## config.mk

```make
export PLATFORM = asap7
export DESIGN_NAME = face_candidate_buffer
export DESIGN_NICKNAME = d
export VERILOG_FILES = /design/src/rtl/face_candidate_buffer.sv
export SDC_FILE = /design/constraint.sdc
export NUM_CORES = 1
export LEC_CHECK = 0
export BUFFER_PORTS_ARGS = -buffer_cell BUFx2_ASAP7_75t_R
export CAP_MARGIN = 5
export CORE_MARGIN = 1.5
export CORE_UTILIZATION = 51
export CORNER = WC
export DETAILED_ROUTE_END_ITERATION = 8
export PLACE_DENSITY_LB_ADDON = 0.05
export RECOVER_POWER = 25
export SYNTH_ARGS = -nofsm -noshare
export SYNTH_HDL_FRONTEND = slang
export SYNTH_SLANG_ARGS = --single-unit
```

## constraint.sdc

```tcl
# times in ps, capacitances in fF
create_clock -name clk_fpga -period 762 [get_ports clk_fpga]
set_input_delay 152.4 -clock clk_fpga [delete_from_list [all_inputs] [get_ports clk_fpga]]
set_output_delay 152.4 -clock clk_fpga [all_outputs]
set_load 0.5 [all_outputs]
```

## src/rtl/face_candidate_buffer.sv

```systemverilog
// face_candidate_buffer: serialises multi-scale face hits into a FWFT FIFO
// and reports per-frame candidate counts to the OS side.
module face_candidate_buffer #(
  parameter int DATA_WIDTH_12 = 12,
  parameter int NUM_RESIZE    = 5,
  parameter int FIFO_DEPTH    = 16,
  parameter int ADDR_WIDTH    = 4
) (
  input  logic                     clk_fpga,
  input  logic                     reset_fpga,
  input  logic [NUM_RESIZE-1:0]    i_candidate,
  input  logic [DATA_WIDTH_12-1:0] i_ori_x,
  input  logic [DATA_WIDTH_12-1:0] i_ori_y,
  input  logic                     i_frame_end,
  input  logic                     i_rd_en,
  output logic                     o_busy,
  output logic                     o_valid,
  output logic [DATA_WIDTH_12-1:0] o_x,
  output logic [DATA_WIDTH_12-1:0] o_y,
  output logic [2:0]               o_scale,
  output logic [ADDR_WIDTH:0]      o_count,
  output logic                     o_full,
  output logic                     o_overflow,
  output logic [7:0]               o_drop_count,
  output logic                     o_frame_done,
  output logic [7:0]               o_frame_cand_count
);

  typedef enum logic {
    IDLE,
    SERIAL
  } state_t;

  typedef struct packed {
    logic [DATA_WIDTH_12-1:0] x;
    logic [DATA_WIDTH_12-1:0] y;
    logic [2:0]               k;
  } entry_t;

  state_t                   state;
  state_t                   state_nxt;
  logic [NUM_RESIZE-1:0]    mask;
  logic [NUM_RESIZE-1:0]    mask_nxt;
  logic [DATA_WIDTH_12-1:0] lat_x;
  logic [DATA_WIDTH_12-1:0] lat_y;
  logic [2:0]               low_k;
  logic                     capture;
  logic                     push_req;
  logic                     last;

  entry_t                   mem [FIFO_DEPTH];
  logic [ADDR_WIDTH:0]      wr_ptr;
  logic [ADDR_WIDTH:0]      rd_ptr;
  logic                     full;
  logic                     empty;
  logic                     pop;
  logic                     wr_en;
  logic                     fifo_drop;
  entry_t                   head;

  logic [3:0]               drop_add;
  logic [8:0]               drop_sum;
  logic [7:0]               drop_cnt;
  logic                     ovf;
  logic [7:0]               frame_cnt;
  logic [7:0]               frame_inc;
  logic                     pend;
  logic                     close;

  function automatic logic [3:0] pop_cnt(
    input logic [NUM_RESIZE-1:0] v
  );
    logic [3:0] n;
    n = '0;
    for (int i = 0; i < NUM_RESIZE; i++)
      n = n + {3'b0, v[i]};
    return n;
  endfunction

  // lowest set bit of the pending mask
  always_comb begin
    low_k = '0;
    for (int k = NUM_RESIZE - 1; k >= 0; k--)
      if (mask[k]) low_k = 3'(k);
  end

  // serialiser next state and push request
  always_comb begin
    state_nxt = state;
    mask_nxt  = mask;
    capture   = 1'b0;
    push_req  = 1'b0;
    last      = 1'b0;
    unique case (state)
      IDLE: begin
        if (|i_candidate) begin
          capture   = 1'b1;
          mask_nxt  = i_candidate;
          state_nxt = SERIAL;
        end
      end
      SERIAL: begin
        push_req = 1'b1;
        mask_nxt = mask & ~(NUM_RESIZE'(1) << low_k);
        if (mask_nxt == '0) begin
          last      = 1'b1;
          state_nxt = IDLE;
        end
      end
    endcase
  end

  // serialiser state, mask and latched origin
  always_ff @(posedge clk_fpga) begin
    if (reset_fpga) begin
      state <= IDLE;
      mask  <= '0;
      lat_x <= '0;
      lat_y <= '0;
    end else begin
      state <= state_nxt;
      mask  <= mask_nxt;
      if (capture) begin
        lat_x <= i_ori_x;
        lat_y <= i_ori_y;
      end
    end
  end

  assign empty = (wr_ptr == rd_ptr);
  assign full  = (wr_ptr[ADDR_WIDTH] != rd_ptr[ADDR_WIDTH]) &&
                 (wr_ptr[ADDR_WIDTH-1:0] == rd_ptr[ADDR_WIDTH-1:0]);
  assign pop       = i_rd_en && !empty;
  assign wr_en     = push_req && (!full || pop);
  assign fifo_drop = push_req && full && !pop;

  // FIFO storage, no reset needed: read data gated by valid
  always_ff @(posedge clk_fpga) begin
    if (wr_en) begin
      mem[wr_ptr[ADDR_WIDTH-1:0]] <= '{x: lat_x, y: lat_y, k: low_k};
    end
  end

  // FIFO pointers
  always_ff @(posedge clk_fpga) begin
    if (reset_fpga) begin
      wr_ptr <= '0;
      rd_ptr <= '0;
    end else begin
      if (wr_en) wr_ptr <= wr_ptr + 1'b1;
      if (pop)   rd_ptr <= rd_ptr + 1'b1;
    end
  end

  assign drop_add = ((state == SERIAL) ? pop_cnt(i_candidate) : 4'd0)
                  + {3'b0, fifo_drop};
  assign drop_sum = {1'b0, drop_cnt} + {5'b0, drop_add};

  // sticky loss flag and saturating drop counter
  always_ff @(posedge clk_fpga) begin
    if (reset_fpga) begin
      drop_cnt <= '0;
      ovf      <= 1'b0;
    end else if (drop_add != '0) begin
      drop_cnt <= drop_sum[8] ? 8'hFF : drop_sum[7:0];
      ovf      <= 1'b1;
    end
  end

  assign frame_inc = (wr_en && frame_cnt != 8'hFF)
                   ? frame_cnt + 8'd1 : frame_cnt;
  assign close = ((state == IDLE) && i_frame_end) ||
                 (last && (pend || i_frame_end));

  // frame accounting; a close during SERIAL waits for the mask to drain
  always_ff @(posedge clk_fpga) begin
    if (reset_fpga) begin
      frame_cnt          <= '0;
      pend               <= 1'b0;
      o_frame_done       <= 1'b0;
      o_frame_cand_count <= '0;
    end else begin
      o_frame_done <= close;
      if (close) begin
        o_frame_cand_count <= frame_inc;
        frame_cnt          <= '0;
        pend               <= 1'b0;
      end else begin
        frame_cnt <= frame_inc;
        if (state == SERIAL && i_frame_end) pend <= 1'b1;
      end
    end
  end

  assign head         = mem[rd_ptr[ADDR_WIDTH-1:0]];
  assign o_busy       = (state == SERIAL);
  assign o_valid      = !empty;
  assign o_x          = empty ? '0 : head.x;
  assign o_y          = empty ? '0 : head.y;
  assign o_scale      = empty ? '0 : head.k;
  assign o_count      = wr_ptr - rd_ptr;
  assign o_full       = full;
  assign o_overflow   = ovf;
  assign o_drop_count = drop_cnt;

endmodule

```

## asap7_excerpts/config.mk

```make
# Excerpt of asap7/config.mk
# A value set with ?= is a default, which the design's own settings replace.
export DONT_USE_CELLS          = *x1p*_ASAP7* *xp*_ASAP7*
export DONT_USE_CELLS          += SDF* ICG*
export IO_PLACER_H             ?= M4
export IO_PLACER_V             ?= M5
export PLACE_DENSITY ?= 0.60
export MIN_ROUTING_LAYER       ?= M2
export MIN_CLK_ROUTING_LAYER   ?= M4
export MAX_ROUTING_LAYER       ?= M7
```

## asap7_excerpts/tech.lef

```lef
# Excerpt of asap7/lef/asap7_tech_1x_201209.lef
LAYER M2
  TYPE ROUTING ;
  DIRECTION HORIZONTAL ;
  WIDTH 0.018 ;
  PITCH 0.045 0.036 ;
END M2
LAYER M3
  TYPE ROUTING ;
  DIRECTION VERTICAL ;
  PITCH 0.036 ;
  WIDTH 0.018 ;
END M3
LAYER M4
  TYPE ROUTING ;
  DIRECTION HORIZONTAL ;
  PITCH 0.048 ;
  WIDTH 0.024 ;
END M4
LAYER M5
  TYPE ROUTING ;
  DIRECTION VERTICAL ;
  PITCH 0.048 ;
  WIDTH 0.024 ;
END M5
LAYER M6
  TYPE ROUTING ;
  DIRECTION HORIZONTAL ;
  PITCH 0.064 ;
  WIDTH 0.032 ;
END M6
LAYER M7
  TYPE ROUTING ;
  DIRECTION VERTICAL ;
  PITCH 0.064 ;
  WIDTH 0.032 ;
  TYPE ROUTING ;
  DIRECTION VERTICAL ;
END M7
# Excerpt of asap7/lef/asap7sc7p5t_28_R_1x_220121a.lef
SITE asap7sc7p5t
  CLASS CORE ;
  SIZE 0.054 BY 0.270 ;
END asap7sc7p5t
```

## asap7_excerpts/setRC.tcl

```tcl
# Excerpt of asap7/setRC.tcl
# kohm/um and fF/um, for estimates until the routed wires are extracted.
set_layer_rc -layer M2 -resistance 4.62311E-02 -capacitance 1.84542E-01
set_layer_rc -layer M3 -resistance 3.63251E-02 -capacitance 1.53955E-01
set_layer_rc -layer M4 -resistance 2.03083E-02 -capacitance 1.89434E-01
set_layer_rc -layer M5 -resistance 1.93005E-02 -capacitance 1.71593E-01
set_layer_rc -layer M6 -resistance 1.18619E-02 -capacitance 1.76146E-01
set_layer_rc -layer M7 -resistance 1.25311E-02 -capacitance 1.47030E-01
set_wire_rc -signal -resistance 3.23151E-02 -capacitance 1.73323E-01
set_wire_rc -clock -resistance 5.13971E-02 -capacitance 1.44549E-01
```

## asap7_excerpts/cells.lib

```liberty
/* Excerpt of the cell library that the flow read, with its values unchanged. Cells: for some kinds
   of gate, the type with the most instances after synthesis of the first run. It also covers part
   of the worst setup path after synthesis of the first run. Delay tables are given for some arcs of
   that path, cut to the rows and columns near its slews and loads. Of an arc's conditions, only
   those that set its delay on the path are kept. Units and nominal conditions, the same in each
   file, are given once. Everything else is left out. */
/* asap7/lib/NLDM/asap7sc7p5t_AO_RVT_SS_nldm_211120.lib.gz */
library (asap7sc7p5t_AO_RVT_SS_nldm_211120) {
  delay_model : table_lookup;
  capacitive_load_unit (1,ff);
  leakage_power_unit : "1pW";
  time_unit : "1ps";
  voltage_unit : "1V";
  nom_temperature : 100;
  nom_voltage : 0.63;
  operating_conditions (PVT_0P63V_100C) {
    process : 1;
    temperature : 100;
    voltage : 0.63;
  }
  cell (AOI21x1_ASAP7_75t_R) {
    area : 0.11664;
    leakage_power () {
      value : 1808.77;
    }
    pin (Y) {
      direction : output;
      function : "(!A1 * !B) + (!A2 * !B)";
    }
    pin (A1) {
      direction : input;
      capacitance : 1.02945;
    }
    pin (A2) {
      direction : input;
      capacitance : 0.885352;
    }
    pin (B) {
      direction : input;
      capacitance : 1.06635;
    }
  }
}
/* asap7/lib/NLDM/asap7sc7p5t_INVBUF_RVT_SS_nldm_220122.lib.gz */
library (asap7sc7p5t_INVBUF_RVT_SS_nldm_211120) {
  lu_table_template (delay_template_7x7_x1) {
    variable_1 : input_net_transition;
    variable_2 : total_output_net_capacitance;
  }
  cell (INVx1_ASAP7_75t_R) {
    area : 0.04374;
    pin (Y) {
      direction : output;
      function : "!A";
      timing () {
        related_pin : "A";
        timing_sense : negative_unate;
        timing_type : combinational;
        cell_rise (delay_template_7x7_x1) {
          index_1 ("10, 20, 40");
          index_2 ("0.72, 1.44");
          values ( \
            "11.7055, 16.4251", \
            "15.21, 20.0288", \
            "20.1677, 26.8262" \
          );
        }
      }
    }
    pin (A) {
      direction : input;
      capacitance : 0.578766;
    }
  }
}
/* asap7/lib/NLDM/asap7sc7p5t_OA_RVT_SS_nldm_211120.lib.gz */
library (asap7sc7p5t_OA_RVT_SS_nldm_211120) {
  lu_table_template (delay_template_7x7_x1) {
    variable_1 : input_net_transition;
    variable_2 : total_output_net_capacitance;
  }
  cell (OAI22x1_ASAP7_75t_R) {
    area : 0.1458;
    pin (Y) {
      direction : output;
      function : "(!A1 * !A2) + (!B1 * !B2)";
      timing () {
        related_pin : "B2";
        timing_sense : negative_unate;
        timing_type : combinational;
        when : "(A1 * A2 * !B1)";
        cell_rise (delay_template_7x7_x1) {
          index_1 ("20, 40");
          index_2 ("0.72, 1.44");
          values ( \
            "21.9911, 26.6105", \
            "27.8868, 33.1101" \
          );
        }
      }
    }
    pin (A1) {
      direction : input;
      capacitance : 0.986373;
    }
    pin (A2) {
      direction : input;
      capacitance : 1.12479;
    }
    pin (B1) {
      direction : input;
      capacitance : 0.900174;
    }
    pin (B2) {
      direction : input;
      capacitance : 1.03847;
    }
  }
}
/* asap7/lib/NLDM/asap7sc7p5t_SEQ_RVT_SS_nldm_220123.lib */
library (asap7sc7p5t_SEQ_RVT_SS_nldm_220123) {
  cell (DFFHQNx1_ASAP7_75t_R) {
    area : 0.2916;
    leakage_power () {
      value : 3148.24;
    }
    pin (QN) {
      direction : output;
      function : "IQN";
    }
    pin (CLK) {
      direction : input;
      capacitance : 0.446638;
    }
    pin (D) {
      direction : input;
      capacitance : 0.524726;
    }
    ff (IQN,IQNN) {
      clocked_on : "CLK";
      next_state : "!D";
    }
  }
}
/* asap7/lib/NLDM/asap7sc7p5t_SIMPLE_RVT_SS_nldm_211120.lib.gz */
library (asap7sc7p5t_SIMPLE_RVT_SS_nldm_211120) {
  lu_table_template (delay_template_7x7_x1) {
    variable_1 : input_net_transition;
    variable_2 : total_output_net_capacitance;
  }
  cell (FAx1_ASAP7_75t_R) {
    area : 0.20412;
    pin (CON) {
      direction : output;
      function : "(!A * !B) + (!A * !CI) + (!B * !CI)";
    }
    pin (SN) {
      direction : output;
      function : "(A * B * !CI) + (A * !B * CI) + (!A * B * CI) + (!A * !B * !CI)";
      timing () {
        related_pin : "CON";
        timing_sense : negative_unate;
        timing_type : combinational_fall;
        when : "(A * B * !CI)";
        cell_fall (delay_template_7x7_x1) {
          index_1 ("40, 80, 160, 320");
          index_2 ("0.72, 1.44");
          values ( \
            "24.0216, 30.1571", \
            "32.0357, 40.5144", \
            "42.3928, 54.2927", \
            "56.4104, 72.7694" \
          );
        }
      }
    }
    pin (A) {
      direction : input;
      capacitance : 1.68142;
    }
    pin (B) {
      direction : input;
      capacitance : 1.83977;
    }
    pin (CI) {
      direction : input;
      capacitance : 1.3961;
    }
  }
  cell (NAND2x1_ASAP7_75t_R) {
    area : 0.08748;
    leakage_power () {
      value : 1019.9;
    }
    pin (Y) {
      direction : output;
      function : "(!A) + (!B)";
    }
    pin (A) {
      direction : input;
      capacitance : 0.924899;
    }
    pin (B) {
      direction : input;
      capacitance : 0.924444;
    }
  }
  cell (OR2x2_ASAP7_75t_R) {
    area : 0.08748;
    pin (Y) {
      direction : output;
      function : "(A) + (B)";
      timing () {
        related_pin : "A";
        timing_sense : positive_unate;
        timing_type : combinational;
        cell_fall (delay_template_7x7_x1) {
          index_1 ("40, 80, 160");
          index_2 ("1.44, 2.88, 5.76");
          values ( \
            "44.2834, 49.4875, 58.1488", \
            "52.104, 57.5934, 66.4009", \
            "62.4248, 68.1651, 77.5249" \
          );
        }
      }
    }
    pin (A) {
      direction : input;
      capacitance : 0.473034;
    }
    pin (B) {
      direction : input;
      capacitance : 0.486821;
    }
  }
  cell (XNOR2x2_ASAP7_75t_R) {
    area : 0.16038;
    pin (Y) {
      direction : output;
      function : "(A * B) + (!A * !B)";
      timing () {
        related_pin : "A";
        timing_sense : negative_unate;
        timing_type : combinational;
        when : "!B";
        cell_rise (delay_template_7x7_x1) {
          index_1 ("20, 40, 80, 160");
          index_2 ("1.44, 2.88");
          values ( \
            "47.3637, 52.6125", \
            "51.9142, 57.16", \
            "58.4976, 63.6819", \
            "66.9093, 72.1929" \
          );
        }
      }
    }
    pin (A) {
      direction : input;
      capacitance : 0.902191;
    }
    pin (B) {
      direction : input;
      capacitance : 0.858791;
    }
  }
}
```

The excerpt's cells in the synthesized netlist of the first run
{"cell": "DFFHQNx1", "n": 503, "area_um2": 146.675}
{"cell": "AOI21x1", "n": 331, "area_um2": 38.608}
{"cell": "NAND2x1", "n": 317, "area_um2": 27.731}
{"cell": "INVx1", "n": 261, "area_um2": 11.416}
{"cell": "XNOR2x2", "n": 14, "area_um2": 2.245}
{"cell": "OR2x2", "n": 8, "area_um2": 0.700}
{"cell": "OAI22x1", "n": 7, "area_um2": 1.021}
{"cell": "FAx1", "n": 6, "area_um2": 1.225}
{"cell": "other types (32)", "n": 1388, "area_um2": 130.856}
{"cell": "total", "n": 2835, "area_um2": 360.476}

Worst setup path after synthesis of the first run, arc by arc
Ideal clock, no wire load.
{"block": "synth_launch", "path_type": "input port to flip-flop", "input_arrival_ps": 152.4}
{"cell": "FAx1", "pins": "B->CON", "edge_in_out": "fall->rise", "input_transition_ps": 0.0, "output_load_fF": 1.85, "cell_delay_ps": 45.1}
{"cell": "FAx1", "pins": "CON->SN", "edge_in_out": "rise->fall", "input_transition_ps": 84.1, "output_load_fF": 0.58, "cell_delay_ps": 30.9}
{"cell": "INVx1", "pins": "A->Y", "edge_in_out": "fall->rise", "input_transition_ps": 36.4, "output_load_fF": 1.39, "cell_delay_ps": 25.2}
{"cell": "FAx1", "pins": "CI->SN", "edge_in_out": "rise->fall", "input_transition_ps": 29.8, "output_load_fF": 2.57, "cell_delay_ps": 119.5}
{"cell": "OR4x1", "pins": "C->Y", "edge_in_out": "fall->fall", "input_transition_ps": 86.9, "output_load_fF": 2.86, "cell_delay_ps": 85.8}
{"cell": "XNOR2x2", "pins": "A->Y", "edge_in_out": "fall->rise", "input_transition_ps": 45.1, "output_load_fF": 1.84, "cell_delay_ps": 54.2}
{"cell": "FAx1", "pins": "B->CON", "edge_in_out": "rise->fall", "input_transition_ps": 22.9, "output_load_fF": 2.82, "cell_delay_ps": 47.0}
{"cell": "FAx1", "pins": "CI->CON", "edge_in_out": "fall->rise", "input_transition_ps": 72.5, "output_load_fF": 3.57, "cell_delay_ps": 85.3}
{"cell": "INVx1", "pins": "A->Y", "edge_in_out": "rise->fall", "input_transition_ps": 135.6, "output_load_fF": 2.04, "cell_delay_ps": 46.6}
{"cell": "OR2x2", "pins": "A->Y", "edge_in_out": "fall->fall", "input_transition_ps": 51.2, "output_load_fF": 2.03, "cell_delay_ps": 48.6}
{"cell": "OAI22x1", "pins": "B2->Y", "edge_in_out": "fall->rise", "input_transition_ps": 21.2, "output_load_fF": 0.81, "cell_delay_ps": 22.9}
{"cell": "OA31x2", "pins": "A1->Y", "edge_in_out": "rise->rise", "input_transition_ps": 37.8, "output_load_fF": 0.52, "cell_delay_ps": 46.3}
{"block": "synth_capture", "t_arrival_ps": 809.8, "required_ps": 733.2, "setup_slack_ps": -76.6}

==> summary.md, run 1 <==
| Metric | Value |
|---|---|
| Run status | finished with violations |
| Failing checks | slew limit |
| Vias in the first global route | 21800 |
| Vias/cell | 8.28 |
| Post-Syn Area | 360 um^2 |
| Total GRT Usage | 0.117 |
| DRC Markers | 0 |
| Syn avg cell area | 0.127 um^2 |
| CTS Buffer Depth | 3 |
| P_leak | a little over 5 uW |
| Worst setup margin | approximately 12 ps |
| Crit-path max cell delay | 115 ps |
| Clock share of power | 0.286 |
| Largest family of logic cells by synthesized area | compound AO/OA/AOI/OAI gates |
| Complex-gate fraction of the synthesized area | 0.248 |
| Critical path type | reg -> out |
| M4 usage | 0.0230 |
| Gate power share | 0.229 |
| First DRT Iteration DRCs | 534 |
| Final Cell Area | 380 um^2 |
| M3 usage | 0.238 |
| Pre-CTS setup slack | -20.3 ps |
| M2 usage in global routing | 0.294 |
| Synth-to-layout area growth | 5.40% |
| DR vias | 25200 |
| Die area | slightly below 900 um^2 |
| Reg clk slew, reported paths | 24 ps |
| Root Driver | BUFx8 |
| Overflow after GRT | 0 |
| Share of layout cells above drive strength 1 | 0.291 |
| Nets | 2816 |
| Post-Syn Nets | 2874 |
| Router iterations before antenna repair | 4 |
| Clock latency on the worst-skew pair | 148 ps |
| Worst path cell trace | BUFx3, BUFx4, BUFx2, OA211x2, OR3x1, OA211x2, OA21x2, BUFx2 |
| Max-cap violations | 0 |
| Top post-synthesis cells by area | DFFHQNx1 (41%), AOI21x1 (11%), OA211x2 (8.2%), NAND2x1 (7.7%), AND3x1 (7.5%) |
| Global-route wire length before repair | between 10000 and 15000 um |
| GPL Wtd Cong | 0.564 |
| Most Crowded Layer GR | M2 |
| Xor/xnor share of the synthesized area | 0.00890 |
| DP HPWL | 5420 um |
| Period utilization | 0.984 |
| Pint | 1180 uW |
| # setup viols final | 0 |
| Yosys top cell by area | DFFHQNx1 |
| Row Count | 98 |
| Wire per inst | 2.94 um |
| Placed Instance Area | 359 um^2 |
| Area share of fa/ha/maj cells after synthesis | 0.00449 |
| CP Max Fanout | 4 |
| Clock sinks | 503 |
| Antenna viol nets, final | 0 |
| Clock Skews | 17.0 ps |
| Post-layout util | 0.540 |
| Worst VDD drop | 0.00227 V |
| Area share of and/or/nand/nor cells after synthesis | 0.232 |
| Port bufs | 85 |
| Initial Util | 0.513 |
| FF+latch count, synth | 503 |
| Slew headroom | -0.261 |
| CTS Buf Count | 29 |
| Largest net degree at the start of global routing | 59 |
| Max Fclk | 1330 MHz |
| DIE HEIGHT | 29.6 um |
| Worst Path Required | 610 ps |
| CTS tree | built |
| Worst path slowest cell | DFFHQNx3 |
| Cells after synthesis | 2835 |
| Num ports | 86 |
| Hold Violations, Final | 0 |
| Pwr Density | roughly 4300 nW/um^2 |
| RSZ-0062 raised after global routing | yes |
| P_sw | 451 uW |
| Hold-fix buffers, CTS | 0 |
| CTS H-tree lvls | 1 |
| CP Launch Type | flop |
| Hold/Removal Path Class | in -> reg |
| Sequential share of power | 0.485 |
| Post-synth cell types | 40 |
| Critical Path AT | 597 ps |
| Seq/Total Area, Yosys | 0.407 |
| Net Sw Frac | 0.275 |
| Total core area | around 700 um^2 |
| CP bufs+invs | 4 |
| Fin crit period | 750 ps |
| Total routed wirelength | around 8900 um |
| Fin. max-slew vios | 44 |
| Die span in x | 29.6 um |
| Crit. End Element | output port |
| Delay-heaviest family, CP | buffers and inverters |
| Share of the synthesized area in the top cell type | 0.407 |
| Worst Tran Pin Value | 403 ps |
| Yosys warning count | 1 |
| Antenna cells | 0 |
## power groups by stage
stage	Combinational (uW)	Sequential, uW	Clock (uW)
after floorplan	301	801	0
after global placement	339	816	0
after detailed placement	342	818	0
after CTS	352	796	472
after global routing	394	799	490
final	375	795	470
## cells in the final DEF (no fill, tap or decap), types with 7 or more instances in the layout
cell      instances
OAI22x1           7
AND3x1          306
BUFx6f           19
NAND2x2          11
BUFx3            11
AND2x2          116
AOI21x1         331
XNOR2x2          14
BUFx16f          32
NOR2x1           35
DFFHQNx1        498
OA211x2         254
AND4x1           10
BUFx2           153
BUFx12f          21
INVx3            12
NAND2x1         319
OR2x2             8
OR3x1           116
OAI21x1          10
AO21x1           61
OA21x2          110
INVx1           259
## cells in the mapped netlist
cell type	instances
NOR2x1	35
OR4x1	6
OR3x1	116
BUFx4f	4
AND3x2	1
MAJx2	3
BUFx12f	1
AOI211x1	6
XOR2x2	6
AND4x1	10
FAx1	6
AND5x1	2
AO32x1	3
AND2x2	116
BUFx2	279
AO22x1	1
OA211x2	254
OA21x2	110
OAI21x1	10
DFFHQNx1	503
BUFx3	11
AO33x2	1
AND3x1	311
OR2x2	8
NAND2x2	13
BUFx6f	15
AO211x2	1
INVx3	1
NAND2x1	317
AO21x1	61
OR5x1	4
INVx1	261
OAI22x1	7
AO221x1	1
XNOR2x2	14
AOI21x1	331
NOR3x1	3
INVx2	1
OA31x2	1
OA22x2	1
## cell type report
| class | instances | area, um^2 |
|---|---|---|
| Tap cell | 246 | 7.17 |
| Multi-Input combinational cell | 1759 | 178 |
| Timing Repair inverter | 1 | 0.102 |
| Sequential cell | 503 | 147 |
| Inverter | 263 | 11.7 |
| Fill cell | 3709 | 323 |
| Clock inverter | 12 | 0.933 |
| Timing Repair Buffer | 220 | 24.1 |
| Clock buffer | 40 | 11.2 |
## tightest hold or removal path, delay by kind of cell
kind,cells,cell delay [ps]
buffers and inverters,1,25
AND/OR/NAND/NOR,1,16
AO/OA/AOI/OAI,1,13
## metal layers
layer / part of all wire / vias up / wire length (um)
M1: - / 9377 / -
M2: 0.40 / 14200 / 3560
M3: 0.49 / 1494 / 4360
M4: 0.10 / 103 / 907
M5: 0.012 / 0 / 110
M6: 0 / 0 / 0
M7: 0 / - / 0
## state kept, by name, indices dropped and copies added, names as in the netlist, named ones only
register,count
frame_cnt,8
lat_x,12
lat_y,12
mask,5
mem,432
o_busy,1
o_drop_count,8
o_frame_cand_count,8
o_frame_done,1
o_overflow,1
pend,1
rd_ptr,5
wr_ptr,5
## worst paths after layout
path / start / end / slack [ps] / depth (start not counted)
hold reg to reg: o_frame_cand_count[4] / o_frame_cand_count[4] / 77 / 1
hold / removal: i_frame_end / pend / 39 / 3
setup / recovery: flop / o_scale[0] / 12 / 8
setup reg to reg: wr_ptr[3] / mem[8][24] / 43 / 9
## cells by family after synthesis
logic type / after synthesis
flops: 503
fa+ha+maj: 9
xor+xnor: 20
compound gates: 788
buf+inv: 573
simple gates: 942
## through the flow
step	total power (uW)	TNS [ps]	hold slack (ps)	instances
final	1640	0	39.3	3044
after global placement	1160	-46.0	76.8	2953
after global routing	1680	-39.5	31.3	3044
after detailed placement	1160	-49.1	77.8	2953
after CTS	1620	0	33.7	3017
after floorplan	1100	-365	74.8	2835
## repair_timing
item	CTS	global route
pin swaps	0	8
setup buffers	8	10
setup endpoints to repair	27	26
gates cloned	4	17
resized for setup	38	73
No activity file was read; power rests on OpenSTA's default activity.
==> inputs of run 2 (changes only) <==
ABC_CLOCK_PERIOD_IN_PS = 650   (was default)
clock period = 650 ps   (was 762 ps; I/O delays follow)
==> run 2 against run 1 <==
  * The run ends with slew limit, setup timing unresolved
  * Worst hold slack got worse by 21 ps
  * Non-clock buffer count rose by 41
  * Clock skew rose by 1.0 ps
  * Global-route usage increased by 0.11 points
  * Core utilization is 0.84 points higher
  * Total power up 21%
  * Via count fell by 0.97%
  * Flip-flop and latch count unchanged
  * First-iteration DRC count decreased by 17%
  * Combinational power grew 15%
  * Clock-buffer cell count grew 6
  * Critical endpoint is now o_x[10]
  * Largest power group unchanged
==> summary.md, run 2 (synthesis results as in run 1) <==
| Metric | Value |
|---|---|
| CP bufs+invs | 3 (-1) |
| Initial Util | 0.513 (unchanged) |
| Reg clk slew, reported paths | 24 ps (about the same) |
| DRC Markers | 0 (unchanged) |
| Slew headroom | -0.252 (+0.00848) |
| Total GRT Usage | 0.118 (+0.00114) |
| Worst path cell trace | BUFx6f, BUFx12f, OA211x2, OR3x1, AND3x1, OA21x2, BUFx2 |
| Port bufs | 85 (unchanged) |
| Run status | finished with violations |
| Setup tns final | -11939 ps (-11939 ps) |
| Most common cell after layout, fill and taps aside | DFFHQNx1 |
| Router iterations before antenna repair | 4 (unchanged) |
| Num ports | 86 (unchanged) |
| GPL Wtd Cong | 0.573 (+1.6%) |
| # setup viols final | 404 (+404) |
| Root Driver | BUFx8 |
| # fillers | 3662 (-1.3%) |
| Antenna viol nets, final | 0 (unchanged) |
| Clock latency on the worst-skew pair | 149 ps (about the same) |
| Share of layout cells above drive strength 1 | 0.308 (+0.0172) |
| Hold/Removal Path Class | in -> reg |
| Overflow after GRT | 0 (unchanged) |
| Die area | 875 um^2 (unchanged) |
| Worst path slowest cell | DFFHQNx3 |
| DR vias | 24900 (-0.97%) |
| Failing checks | slew limit, setup timing |
| Clock Skews | 18.0 ps (+1.03 ps) |
| CP Max Fanout | 23 (+19) |
| Worst Path Required | 520 ps (-90 ps) |
| Fin. max-slew vios | 44 (unchanged) |
| CTS H-tree lvls | 1 (unchanged) |
| Pwr Density | 5130 nW/um^2 (+19%) |
| PnR Total Power | 1980 uW (+21%) |
| Nets | 2858 (+1.5%) |
| Vias in the first global route | 22000 (+0.57%) |
| Total routed wirelength | 8850 um (-0.95%) |
| Row Count | 98 (unchanged) |
| RSZ-0062 raised after global routing | yes |
| Synth-to-layout area growth | 7.03% |
| Crit. End Element | output port |
| DIE HEIGHT | 29.6 um (unchanged) |
| CTS tree | built |
| Hold Violations, Final | 0 (unchanged) |
| Max-cap violations | 0 (unchanged) |
| Delay-heaviest family, CP | flip-flops |
| Placed Instance Area | 363 um^2 (+1.1%) |
| Die span in x | 29.6 um (unchanged) |
| Commonest cells after routing, fill and taps aside | DFFHQNx1 (498), AOI21x1 (331), NAND2x1 (318) |
| Crit-path max cell delay | 135 ps (+19 ps) |
| Antenna cells | 0 (unchanged) |
| Largest net degree at the start of global routing | 61 (+3.4%) |
| Final Cell Area | 386 um^2 (+1.5%) |
| Worst VDD drop | 0.00281 V (+24%) |
| Clock sinks | 503 (unchanged) |
| Post-layout util | 0.549 (+0.00836) |
| P_leak | 5.22 uW (+3.6%) |
| CTS Buf Count | 30 (+3.4%) |
| Period utilization | 1.13 |
| CP Launch Type | flop |
| Fin crit period | 738 ps |
| DP HPWL | 5750 um (+6.2%) |
| Global-route wire length before repair | 12900 um (+1.0%) |
| Dpl cells | 2993 (+1.4%) |
| Total core area | 703 um^2 (unchanged) |
| Worst Tran Pin Value | 401 ps (-2.71 ps) |
| CTS Buffer Depth | 3 (unchanged) |
| Worst setup margin | -87.6 ps (-99.9 ps) |
| Storage element area | 147 um^2 (unchanged) |
| Vias/cell | 8.08 (-2.4%) |
| Fin cells | 3089 (+1.5%) |
| Critical path type | reg -> out |
| Max Fclk | 1360 MHz |
| Wire per inst | 2.87 um (-2.4%) |
| Max reg flops | 432 (unchanged) |
| Multi-input logic area | 178 um^2 (+0.25%) |
| First DRT Iteration DRCs | 441 (-17%) |
| Critical Path AT | 608 ps (+10 ps) |
==> run 2: changes by cell type in the layout (fill, tap and decap cells not counted), moves of 8 or more <==
| cell | change |
|---|---|
| BUFx12f | +8 |
| BUFx3 | +20 |
| BUFx6f | +10 |
| BUFx2 | +13 |
| AND3x1 | -11 |
| AND3x2 | +11 |
==> run 2: worst paths after layout <==
check	startpoint	end	cells past startpoint	slack, ps
worst max-delay path	flop	o_x[10]	7	-88
worst min-delay path	i_frame_end	pend	3	19
worst max register to register	wr_ptr[3]	mem[2][16]	11	-66
worst min register to register	mem[9][15]	mem[9][15]	1	77
==> run 2: report_power, final <==
part / switching, uW / leakage [uW] / internal [uW]
logic: 195 / 3.36 / 233
clock network: 264 / 0.301 / 348
registers: 72.3 / 1.56 / 863
total: 531 / 5.22 / 1440
==> run 2: what timing repair did <==
| action | CTS | global route |
|---|---|---|
| setup buffers | 14 | 16 |
| setup endpoints to repair | 31 | 39 |
| pin swaps | 12 | 20 |
| hold buffers | 0 | 0 |
| resized for setup | 91 | 79 |
| cloned | 3 | 7 |
==> run 2: metrics by stage <==
| step | setup slack [ps] | hold slack, ps |
|---|---|---|
| floorplan | -166 | 74.8 |
| global placement | -102 | 76.7 |
| detailed placement | -105 | 77.9 |
| CTS | -78.2 | 10.7 |
| global route | -98.8 | 8.08 |
| finish | -87.6 | 18.6 |
==> run 2: layer usage <==
metal / vias to the layer above / routed length, um / track usage
M3: 1324 / 4330 / 0.243
M6: 0 / 0 / 0
M2: 14000 / 3570 / 0.287
M4: 121 / 820 / 0.0275
M1: 9464 / - / -
M5: 0 / 126 / 0.0132
M7: - / 0 / 0
==> run 2: final cells by class <==
cell class                 count  share of cell area
multi-input combinational   1759               0.463
sequential                   503               0.380
timing repair buffer         261              0.0712
clock buffer                  46              0.0345
inverter                     263              0.0305
tap                          246              0.0186
clock inverter                10             0.00204
timing repair inverter         1            0.000227
==> run 2: worst reg2reg max path, stage by stage, from the launching register on <==
cell      delay (ps)
DFFHQNx2         103
BUFx2             40
BUFx2             31
XOR2x2            44
OR5x1             71
BUFx2             37
BUFx2             37
OA21x2            42
BUFx2             84
NAND2x2          108
BUFx6f            78
AOI21x1           23
==> inputs of run 3 (changes only) <==
ABC_CLOCK_PERIOD_IN_PS = 945   (was 650)
MAX_ROUTING_LAYER = M5   (was default)
clock period = 945 ps   (was 650 ps; I/O delays follow)
==> run 3 against run 2 <==
  * The run ends with slew limit unresolved
  * Via count is 2.9% lower
  * Design area is 4.2% lower
  * Wire length fell by 4.2%
  * Sequential share of layout area grew 1.7 points
  * First-iteration DRC count is 17% higher
  * Clock power fell by 33%
  * Setup slack better by 120 ps
  * Worst hold slack improved by 59 ps
  * Total power down 33%
  * Flip-flop and latch count unchanged
  * Critical path type unchanged
  * Highest routed layer unchanged
==> summary.md, run 3 (synthesis results as in run 1) <==
| Metric | Value |
|---|---|
| Post-CTS Setup Bufs | 0 (-14) |
| Commonest cells after routing, fill and taps aside | DFFHQNx1 (498), AOI21x1 (331), NAND2x1 (319) |
| Clock latency on the worst-skew pair | 149 ps (about the same) |
| Antenna viol nets, final | 0 (unchanged) |
| PnR Total Power | 1320 uW (-33%) |
| CTS tree | built |
| Worst R2R Start | wr_ptr[0] |
| # fillers | 3703 (+1.1%) |
| Global-route wire length before repair | 12500 um (-3.1%) |
| M3 usage | 0.234 (-0.00905) |
| M4 usage | 0.0165 (-0.0110) |
| Max reg flops | 432 (unchanged) |
| Worst Path Required | 756 ps (+236 ps) |
| Wire per inst | 2.85 um (-0.64%) |
| Vias in the first global route | 21500 (-2.1%) |
| Most Crowded Layer GR | M2 |
| DIE HEIGHT | 29.6 um (unchanged) |
| Fin. max-slew vios | 44 (unchanged) |
| Total GRT Usage | 0.148 (+0.0302) |
| Overflow after GRT | 0 (unchanged) |
| CTS H-tree lvls | 1 (unchanged) |
| Max Fclk | 1090 MHz |
| Slew headroom | -0.280 (-0.0279) |
| Period utilization | 0.969 |
| RR Endpoint | mem[5][16] |
| Fin crit period | slightly above 900 ps |
| CTS Buffer Depth | 3 (unchanged) |
| Vias/cell | 8.13 (+0.72%) |
| Clock sinks | 503 (unchanged) |
| Hold-fix buffers, CTS | 0 (unchanged) |
| Initial Util | 0.513 (unchanged) |
| Share of layout cells above drive strength 1 | 0.272 (-0.0358) |
| Storage element area | 147 um^2 (unchanged) |
| Most common cell after layout, fill and taps aside | DFFHQNx1 |
| Worst Setup EP | o_x[4] |
| Multi-input logic area | 178 um^2 (-0.29%) |
| GPL Wtd Cong | 0.600 (+4.8%) |
| Setup slack, reg-to-reg | 105 ps (+171 ps) |
| Pwr Density | 3570 nW/um^2 (-30%) |
| Largest net degree at the start of global routing | 104 (+70%) |
| Clock Skews | 17.9 ps (-0.156 ps) |
| DP HPWL | 5270 um (-8.5%) |
| CP Max Fanout | 63 (+170%) |
| Row Count | 98 (unchanged) |
| RSZ-0062 raised after global routing | no |
| Worst Tran Pin Value | 410 ps (+8.92 ps) |
| Router iterations before antenna repair | 4 (unchanged) |
| Crit. End Element | output port |
| DRC Markers | 0 (unchanged) |
| Port bufs | 85 (unchanged) |
| Worst VDD drop | 0.00190 V (-32%) |
| Nets | 2748 (-3.8%) |
| Synth-to-layout area growth | 2.56% |
| CP Launch Type | flop |
| Reg clk slew, reported paths | 25 ps (about the same) |
| Setup tns final | 0 ps (+11939 ps) |
| DR vias | 24200 (-2.9%) |
| Total routed wirelength | 8480 um (-4.2%) |
| Total core area | 703 um^2 (unchanged) |
| CTS Buf Count | 30 (unchanged) |
| Antenna cells | 0 (unchanged) |
| Run status | finished with violations |
| M2 usage in global routing | 0.286 (-0.000926) |
| Hold Violations, Final | 0 (unchanged) |
| Root Driver | BUFx8 |
| Die span in x | 29.6 um (unchanged) |
| Max-cap violations | 0 (unchanged) |
| Failing checks | slew limit |
| Hold Crit Depth | 1 (-2) |
| Hold/Removal Path Class | reg -> reg |
| # setup viols final | 0 (-100%) |
| Critical Path AT | 727 ps (+119 ps) |
| Die area | 875 um^2 (unchanged) |
| Num ports | 86 (unchanged) |
| Critical path type | reg -> out |
| P_leak | 4.75 uW (-9.0%) |
| FF-to-FF path depth | 8 (-3) |
| First DRT Iteration DRCs | 514 (+17%) |
## run 3: cell types whose count changed in the layout (fill, tap and decap cells not counted), sizes merged
cell     before  now
BUF         307  200
INV         274  269
CKINVDC       0    1
## run 3: worst max-delay path, stage by stage (launching register included)
cell and delay (ps):
DFFHQNx3 164, INVx5 104, BUFx6f 82, OA211x2 57
OR3x1 28, AND3x1 47, OA21x2 42, BUFx2 28
## run 3: layout make-up
cell class	count	share of cell area
multi-input cells	1759	0.481
flip-flops and latches	503	0.397
clock buffers	48	0.0346
repair buffers	152	0.0337
inverters	263	0.0315
well taps	246	0.0194
clock inverters	7	0.00248
## run 3: worst min-delay path by stage
stage	start	to	slack (ps)
floorplan	o_frame_cand_count[5]	o_frame_cand_count[5]	75
global placement	o_frame_cand_count[3]	o_frame_cand_count[3]	77
detailed placement	o_frame_cand_count[1]	o_frame_cand_count[1]	77
CTS	i_frame_end	pend	70
global route	i_frame_end	pend	70
finish	mem[1][23]	mem[1][23]	78
## run 3: per-layer routing
metal,wire length [um],vias to the layer above
M2,3580,13800
M6,0,0
M4,637,92
M5,122,0
M7,0,-
M3,4140,1089
M1,-,9243
## run 3: through the flow
step	setup slack, ps	instances	utilization	area [um^2]	hold WS [ps]
global placement	89.0	2923	0.507	356	76.8
floorplan	69.8	2835	-	360	74.8
detailed placement	84.6	2923	0.507	356	77.0
CTS	15.7	2978	0.526	370	69.8
global route	0.901	2978	0.526	370	69.8
finish	29.0	2978	0.526	370	77.5
## run 3: where the power goes
part | leakage, uW | internal, uW | switching, uW
combinational | 2.91 | 139 | 126
clock | 0.287 | 228 | 181
sequential | 1.56 | 594 | 49.2
total | 4.75 | 960 | 357
## run 3: what timing repair did
action,in CTS,in global routing
hold endpoints to repair,0,0
resized for setup,0,1
setup endpoints to repair,0,12
